`src/rtl/lb_master.sv`:
```
// lb_master: local-bus initiator issuing single rd/wr pulses, waiting for strobe with timeout.
// Optional retry-on-first-timeout enabled by defining LB_MASTER_RETRY_EN.
module lb_master #(
  parameter int TIMEOUT_CYCLES = 255,
  parameter int TIMEOUT_W      = 8
) (
  input  logic        lb_clk,
  input  logic        reset,
  input  logic        cmd_valid,
  output logic        cmd_ready,
  input  logic        cmd_wr,
  input  logic [15:0] cmd_addr,
  input  logic [15:0] cmd_data,
  output logic        resp_valid,
  input  logic        resp_ready,
  output logic [15:0] resp_data,
  output logic        resp_err,
  output logic [15:0] lb_addr,
  output logic [15:0] lb_data_out,
  output logic        lb_rd,
  output logic        lb_wr,
  input  logic [15:0] lb_data_in,
  input  logic        lb_strb_all,
  output logic        timeout
);
`ifdef LB_MASTER_RETRY_EN
  typedef enum logic [2:0] {IDLE, ISSUE, WAIT, RESP, REISSUE} state_t;
  logic [15:0] r_data;
  logic        r_retry;
`else
  typedef enum logic [1:0] {IDLE, ISSUE, WAIT, RESP} state_t;
`endif
  localparam logic [TIMEOUT_W-1:0] W_LAST = TIMEOUT_W'(TIMEOUT_CYCLES - 1);
  state_t               r_state;
  logic [TIMEOUT_W-1:0] r_cnt;
  logic                 r_wr;
  always_ff @(posedge lb_clk) begin
    if (reset) begin
      r_state     <= IDLE;
      r_cnt       <= '0;
      r_wr        <= 1'b0;
      cmd_ready   <= 1'b0;
      resp_valid  <= 1'b0;
      resp_data   <= '0;
      resp_err    <= 1'b0;
      lb_addr     <= '0;
      lb_data_out <= '0;
      lb_rd       <= 1'b0;
      lb_wr       <= 1'b0;
      timeout     <= 1'b0;
`ifdef LB_MASTER_RETRY_EN
      r_data      <= '0;
      r_retry     <= 1'b0;
`endif
    end else begin
      case (r_state)
        IDLE: begin
          cmd_ready <= 1'b1;
          if (cmd_valid && cmd_ready) begin
            cmd_ready   <= 1'b0;
            r_wr        <= cmd_wr;
            lb_addr     <= cmd_addr;
            lb_rd       <= ~cmd_wr;
            lb_wr       <= cmd_wr;
            lb_data_out <= cmd_wr ? cmd_data : '0;
`ifdef LB_MASTER_RETRY_EN
            r_data      <= cmd_data;
            r_retry     <= 1'b0;
`endif
            r_state     <= ISSUE;
          end
        end
        ISSUE: begin
          lb_rd       <= 1'b0;
          lb_wr       <= 1'b0;
          lb_data_out <= '0;
          r_cnt       <= '0;
          r_state     <= WAIT;
        end
        WAIT: begin
          if (lb_strb_all) begin
            resp_valid <= 1'b1;
            resp_data  <= r_wr ? '0 : lb_data_in;
            resp_err   <= 1'b0;
            r_state    <= RESP;
          end else if (r_cnt == W_LAST) begin
`ifdef LB_MASTER_RETRY_EN
            if (!r_retry) begin
              timeout <= 1'b1;
              r_retry <= 1'b1;
              r_state <= REISSUE;
            end else
`endif
            begin
              resp_valid <= 1'b1;
              resp_data  <= '0;
              resp_err   <= 1'b1;
              timeout    <= 1'b1;
              r_state    <= RESP;
            end
          end else begin
            r_cnt <= r_cnt + 1'b1;
          end
        end
        RESP: begin
          if (resp_ready) begin
            resp_valid <= 1'b0;
            resp_data  <= '0;
            resp_err   <= 1'b0;
            timeout    <= 1'b0;
            cmd_ready  <= 1'b1;
            r_state    <= IDLE;
          end
        end
`ifdef LB_MASTER_RETRY_EN
        REISSUE: begin
          timeout     <= 1'b0;
          lb_rd       <= ~r_wr;
          lb_wr       <= r_wr;
          lb_data_out <= r_wr ? r_data : '0;
          r_state     <= ISSUE;
        end
`endif
        default: r_state <= IDLE;
      endcase
    end
  end
endmodule

```
`config.mk`:
```
export PLATFORM = asap7
export DESIGN_NAME = lb_master
export DESIGN_NICKNAME = d
export VERILOG_FILES = /design/src/rtl/lb_master.sv
export SDC_FILE = /design/constraint.sdc
export NUM_CORES = 1
export LEC_CHECK = 0
export BUFFER_PORTS_ARGS = -buffer_cell BUFx4_ASAP7_75t_R
export CORE_MARGIN = 0.5
export CORE_UTILIZATION = 30
export CORNER = TC
export DETAILED_ROUTE_END_ITERATION = 12
export MAX_ROUTING_LAYER = M5
export SLEW_MARGIN = 5
export SYNTH_ARGS = -nofsm -noshare
export SYNTH_HDL_FRONTEND = slang
export SYNTH_SLANG_ARGS = --single-unit
```
`constraint.sdc`:
```
# times in ps, capacitances in fF
create_clock -name lb_clk -period 340 [get_ports lb_clk]
set_input_delay 68 -clock lb_clk [delete_from_list [all_inputs] [get_ports lb_clk]]
set_output_delay 68 -clock lb_clk [all_outputs]
set_load 10 [all_outputs]
```
==> flow_summary.ini, run 1 <==
[sta]
final_max_slew_viol_count = 0
finalHoldViolCount = 0
setup_viol = 0
tns_ps = 0
fin_worst_skew_ps = 3.967
rsz0062_at_grt = no
period_needed_ps = 285.8
clock.fmax_mhz = 3499
fin_crit_sh_pct = 84.07
maxSlewHeadroom_pct = 69.16
tightest_slew_ps = 98.69

[layout]
area_growth_pct = 37.46
diodes = 0
nets = 483
drive_gt1_share_pct = 38.94
final_cells = 520

[worst_setup_path]
startpoint_type = flip-flop
crit_chain = OR4x1 > OR4x2 > AO221x2 > AO32x1
cp-end-kind = flip-flop
worst_ep_required_time_ps = 399
cp_slowest_cell = DFFHQNx1
crit_fanout = 16
critical_path_class = flip-flop to flip-flop
max_stage_delay_ps = 66
r2r_end = resp_data[13]
r2r_slack_ps = 54
worstRegToRegCells = 4
crit_arrival_ps = 345
reg2reg_from = r_cnt[4]

[synthesis]
synth_cells = 325
yosysWarningCount = 1
synth_top_flop_cell = DFFHQNx1
synth_compound_area_share_pct = 25.11
netlist_top_cells_area = DFFHQNx1 46%, NAND2x1 8.0%, INVx1 6.9%, AOI21x1 5.9%, OA211x2 5.4%
synthArstFlopShare_pct = 0
netlist_area_um2 = 41.33
synth_cell_types = 27
post-synth-top-area-cell = DFFHQNx1
ys_seq_area_share_pct = 45.86
synth_fa_ha_area_share_pct = 0
avgSynthCellArea_um2 = 0.1272
synth_comb_area_leader = compound AO/OA/AOI/OAI gates
synth_commonest_cells = 65 x DFFHQNx1, 65 x INVx1, 38 x NAND2x1
synth-xor-area-share_pct = 0
syn-num-nets = 379
synth_top_cell_area_share_pct = 45.86
synth-simple-area-share_pct = 17.95
ys_ff_latch = 65

[routing]
wl_m4_um = 76
drc = 0
drtIter0Drc = 62
routed_wl_um = 850
num_vias = 3157
m3_wirelength_um = 346
wl_m2_um = 383
drt_pass1_iterations = 4
ant_nets = 0
route.detailed.wl_per_inst_um = 1.635
viasPerCell = 6.071

[global_routing]
grt_pass1_wl_um = 1407
grt_max_degree = 48
grt-ovfl-total = 0
track_usage_pct = 8.755
grt_pass1_vias = 3148

[clock_network]
cts_setup_buffers = 0
clockBufferDepth = 2
cts_resized = 0
clock_latency_ps = 63
numCtsBuffers = 9
root_buffer = BUFx4
clock_sink_count = 65
hold_buffers = 0
cts_tree = built
ctsHtreeMaxLevel = 3
clk_pin_slew_worst_paths_ps = 25

[place]
place_inst = 504
gp_congestion = 0.5819
hpwl_um = 605.5
port_buffers = 107

[status]
status = finished clean

[power_and_ir_drop]
power.leakage_nw = 56.50
power.density_nw_per_um2 = 13720
ir_worst_vdd_uv = 3481

[job]
drv_cap = 0

[floorplanning]
die_w_um = 12.74
ios = 108
fp.dieH_um = 12.74
start_util_pct = 30.52
core_area_um2 = 135.4
rows = 43
dieArea_um2 = 162.3

[worst_hold_path]
holdPathStages = 2
hp-class = input port to flip-flop
worstHoldStart = lb_data_in[0]
hold_path_end = resp_data[0]
[report_power, final]
| part | switching, mW | leakage, nW | internal (mW) | total (mW) |
|---|---|---|---|---|
| combinational | 0.155 | 38.2 | 0.0930 | 0.249 |
| sequential | 0.0167 | 14.4 | 0.266 | 0.283 |
| clock | 0.0952 | 3.95 | 0.153 | 0.248 |
[stage by stage]
step	utilization [%]	total power, mW	area, um^2	hold slack, ps	setup WS (ps)
2_1_floorplan	-	0.4796	41.33	56.79	45.82
3_3_place_gp	39.76	0.5418	53.84	58.69	65.73
3_5_place_dp	39.76	0.5424	53.84	59.48	63.00
4_1_cts	41.96	0.7846	56.82	26.20	57.71
5_1_grt	41.96	0.8027	56.82	23.51	51.17
6_report	41.96	0.7798	56.82	28.93	54.17
[state kept, by name, indices dropped and copies added, names as in the netlist]
| signal | cells |
|---|---|
| resp_data | 16 |
| lb_wr | 1 |
| r_wr | 1 |
| lb_addr | 16 |
| cmd_ready | 1 |
| resp_valid | 1 |
| lb_rd | 1 |
| timeout | 1 |
| r_state | 2 |
| lb_data_out | 16 |
| r_cnt | 8 |
| resp_err | 1 |
[area by class of cell]
| type | instances | area [um^2] |
|---|---|---|
| Inverter | 66 | 2.901 |
| Timing Repair Buffer | 115 | 11.68 |
| Clock buffer | 13 | 2.435 |
| Multi-Input combinational cell | 172 | 17.80 |
| Clock inverter | 3 | 0.5395 |
| Sequential cell | 65 | 18.95 |
| Fill cell | 667 | 78.60 |
| Tap cell | 86 | 2.508 |
[placed cells by master (no fill, tap or decap), drive strengths merged, types with 4 or more instances in the layout]
cell type / n
OR3: 6
AND4: 5
AOI21: 21
DFFHQN: 65
OR4: 5
AND2: 4
NAND2: 38
BUF: 128
AO21: 21
AND3: 8
OA211: 19
OR2: 4
AND5: 4
INV: 68
OA21: 7
AO32: 17
[worst max-delay path, delay by kind of cell (launching register included)]
family	cells	cell delay (ps)
flip-flops	1	66
AO/OA/AOI/OAI	2	98
AND/OR/NAND/NOR	2	113
[kinds of logic (layout without fill, tap and decap cells)]
family | count (synthesis) | after routing
AND/OR/NAND/NOR | 80 | 80
buffers and inverters | 88 | 197
AO/OA/AOI/OAI | 92 | 92
flip-flops | 65 | 65
[metal layers]
metal / share of wire [%] / vias to the layer above / track usage, %
M6: 0 / 0 / -
M4: 8.9 / 50 / 2.953
M5: 5.1 / 0 / 3.317
M3: 41 / 183 / 10.98
M7: 0 / - / -
M1: - / 1307 / -
M2: 45 / 1617 / 16.29
[how the worst max path moves through the flow]
stage / from / endpoint / slack [ps] / cells after the start
2_1_floorplan: cmd_ready / lb_wr / 46 / 4
3_3_place_gp: r_cnt[4] / resp_data[4] / 66 / 4
3_5_place_dp: r_cnt[4] / resp_data[4] / 63 / 4
4_1_cts: r_cnt[4] / resp_data[1] / 58 / 4
5_1_grt: r_cnt[4] / resp_data[13] / 51 / 4
6_report: r_cnt[4] / resp_data[13] / 54 / 4
No activity file was read; power rests on OpenSTA's default activity.
==> run 2: changes to the inputs <==
clock period = 230 ps   (was 340 ps; I/O delays follow)
==> flow_summary.ini, run 2 (synthesis gave the netlist of run 1 again) <==
[status]
status = finished, violations left
failed_checks = negative setup slack

[layout]
multi_input_area_um2 = 18.14
final_cells = 550
largestRegisters = lb_addr: 16 flops, lb_data_out: 16 flops, resp_data: 16 flops
nets = 513
fillerInstances = 670
utilization_pct = 44.19
regArea_um2 = 18.95
diodes = 0
drive_gt1_share_pct = 43.32
mostFrequentLayoutCells = 115 x BUFx4, 65 x DFFHQNx1, 64 x INVx1
area_growth_pct = 44.76
layout_commonest_cell = BUFx4

[worst_setup_path]
critical_path_class = flip-flop to flip-flop
startpoint_type = flip-flop
worst_ep_required_time_ps = 281
crit_fanout = 4
crit_buf_inv = 1
max_stage_delay_ps = 64
cp-end-kind = flip-flop
crit_arrival_ps = 293
crit_chain = BUFx3 > OR4x1 > OR5x2 > NAND2x1 > AND4x1
crit_family = simple AND/OR/NAND/NOR gates
cp_slowest_cell = DFFHQNx1

[worst_hold_path]
hp-class = input port to flip-flop

[sta]
fin_crit_sh_pct = 105.5
setup_ws_ps = -12.54
fin_worst_skew_ps = 4.130
tightest_slew_ps = 88.36
finalHoldViolCount = 0
final_max_slew_viol_count = 0
setup_viol = 23
clock.fmax_mhz = 4123
period_needed_ps = 242.5
maxSlewHeadroom_pct = 72.39
rsz0062_at_grt = yes

[place]
place_inst = 524
gp_congestion = 0.5982
port_buffers = 107
hpwl_um = 683.3

[power_and_ir_drop]
power.density_nw_per_um2 = 19180
power.leakage_nw = 62.53
fin_total_pwr_mw = 1.147
ir_worst_vdd_uv = 5313

[clock_network]
ctsHtreeMaxLevel = 3
numCtsBuffers = 9
clockBufferDepth = 2
root_buffer = BUFx4
clock_sink_count = 65
cts_tree = built
clock_latency_ps = 63
hold_buffers = 0
clk_pin_slew_worst_paths_ps = 24

[floorplanning]
ios = 108
core_area_um2 = 135.4
die_w_um = 12.74
start_util_pct = 30.52
dieArea_um2 = 162.3
fp.dieH_um = 12.74
rows = 43

[job]
drv_cap = 0

[routing]
routed_wl_um = 952
num_vias = 3376
viasPerCell = 6.138
route.detailed.wl_per_inst_um = 1.731
drc = 0
ant_nets = 0
drt_pass1_iterations = 4
drtIter0Drc = 53

[global_routing]
grt-ovfl-total = 0
grt_pass1_vias = 3351
grt_max_degree = 41
track_usage_pct = 9.582
grt_pass1_wl_um = 1541
[run 2: changes by cell type in the layout (fill, tap and decap cells not counted)]
| cell | previous run | this run |
|---|---|---|
| AND5x2 | 0 | 1 |
| BUFx6f | 1 | 10 |
| BUFx4 | 116 | 115 |
| INVx5 | 1 | 0 |
| BUFx24 | 3 | 2 |
| AO221x2 | 1 | 2 |
| BUFx4f | 0 | 1 |
| INVx3 | 0 | 3 |
| INVx1 | 65 | 64 |
| BUFx3 | 7 | 28 |
| INVx6 | 1 | 0 |
| AND5x1 | 4 | 3 |
[run 2: worst paths after layout]
path            startpoint            to  slack (ps)  depth (start not counted)
max reg2reg       r_cnt[2]      r_cnt[5]         -13                          5
min          lb_data_in[5]  resp_data[5]           8                          2
min reg2reg        timeout       timeout          61                          1
max               r_cnt[2]      r_cnt[5]         -13                          5
[run 2: per-layer routing]
| layer | routed length [um] | up-vias | track usage, % |
|---|---|---|---|
| M1 | - | 1371 | - |
| M2 | 414 | 1760 | 17.39 |
| M3 | 423 | 195 | 13.44 |
| M4 | 76 | 50 | 2.633 |
| M5 | 38 | 0 | 2.803 |
| M6 | 0 | 0 | - |
| M7 | 0 | - | - |
[run 2: stage by stage]
step                instance area (um^2)  TNS [ps]  hold WS [ps]  setup WS, ps
finish                             59.84    -192.0         7.900        -12.54
global route                       59.84    -301.7         2.558        -16.62
CTS                                59.37    -161.7         6.558        -10.17
detailed placement                 56.15    -190.9         59.73        -11.84
global placement                   56.15    -106.2         58.87        -6.531
floorplan                          41.70    -457.2         52.96        -35.86
[run 2: layout make-up]
cell class | instances | share of cell area [%]
multi-input cells | 173 | 30.31
well taps | 86 | 4.191
flip-flops and latches | 65 | 31.68
inverters | 66 | 4.898
clock inverters | 3 | 0.7797
clock buffers | 13 | 3.533
repair buffers | 144 | 24.61
[run 2: what timing repair did]
item	CTS	global route
pin swaps	13	8
setup buffers	4	5
gates cloned	1	0
endpoints found under the setup margin	28	32
gates resized for setup	6	2
[run 2: report_power, final]
group,leakage (nW),switching [mW],internal [mW]
Combinational,44.9,0.245,0.167
Sequential,14.4,0.0214,0.393
Clock,3.25,0.132,0.189
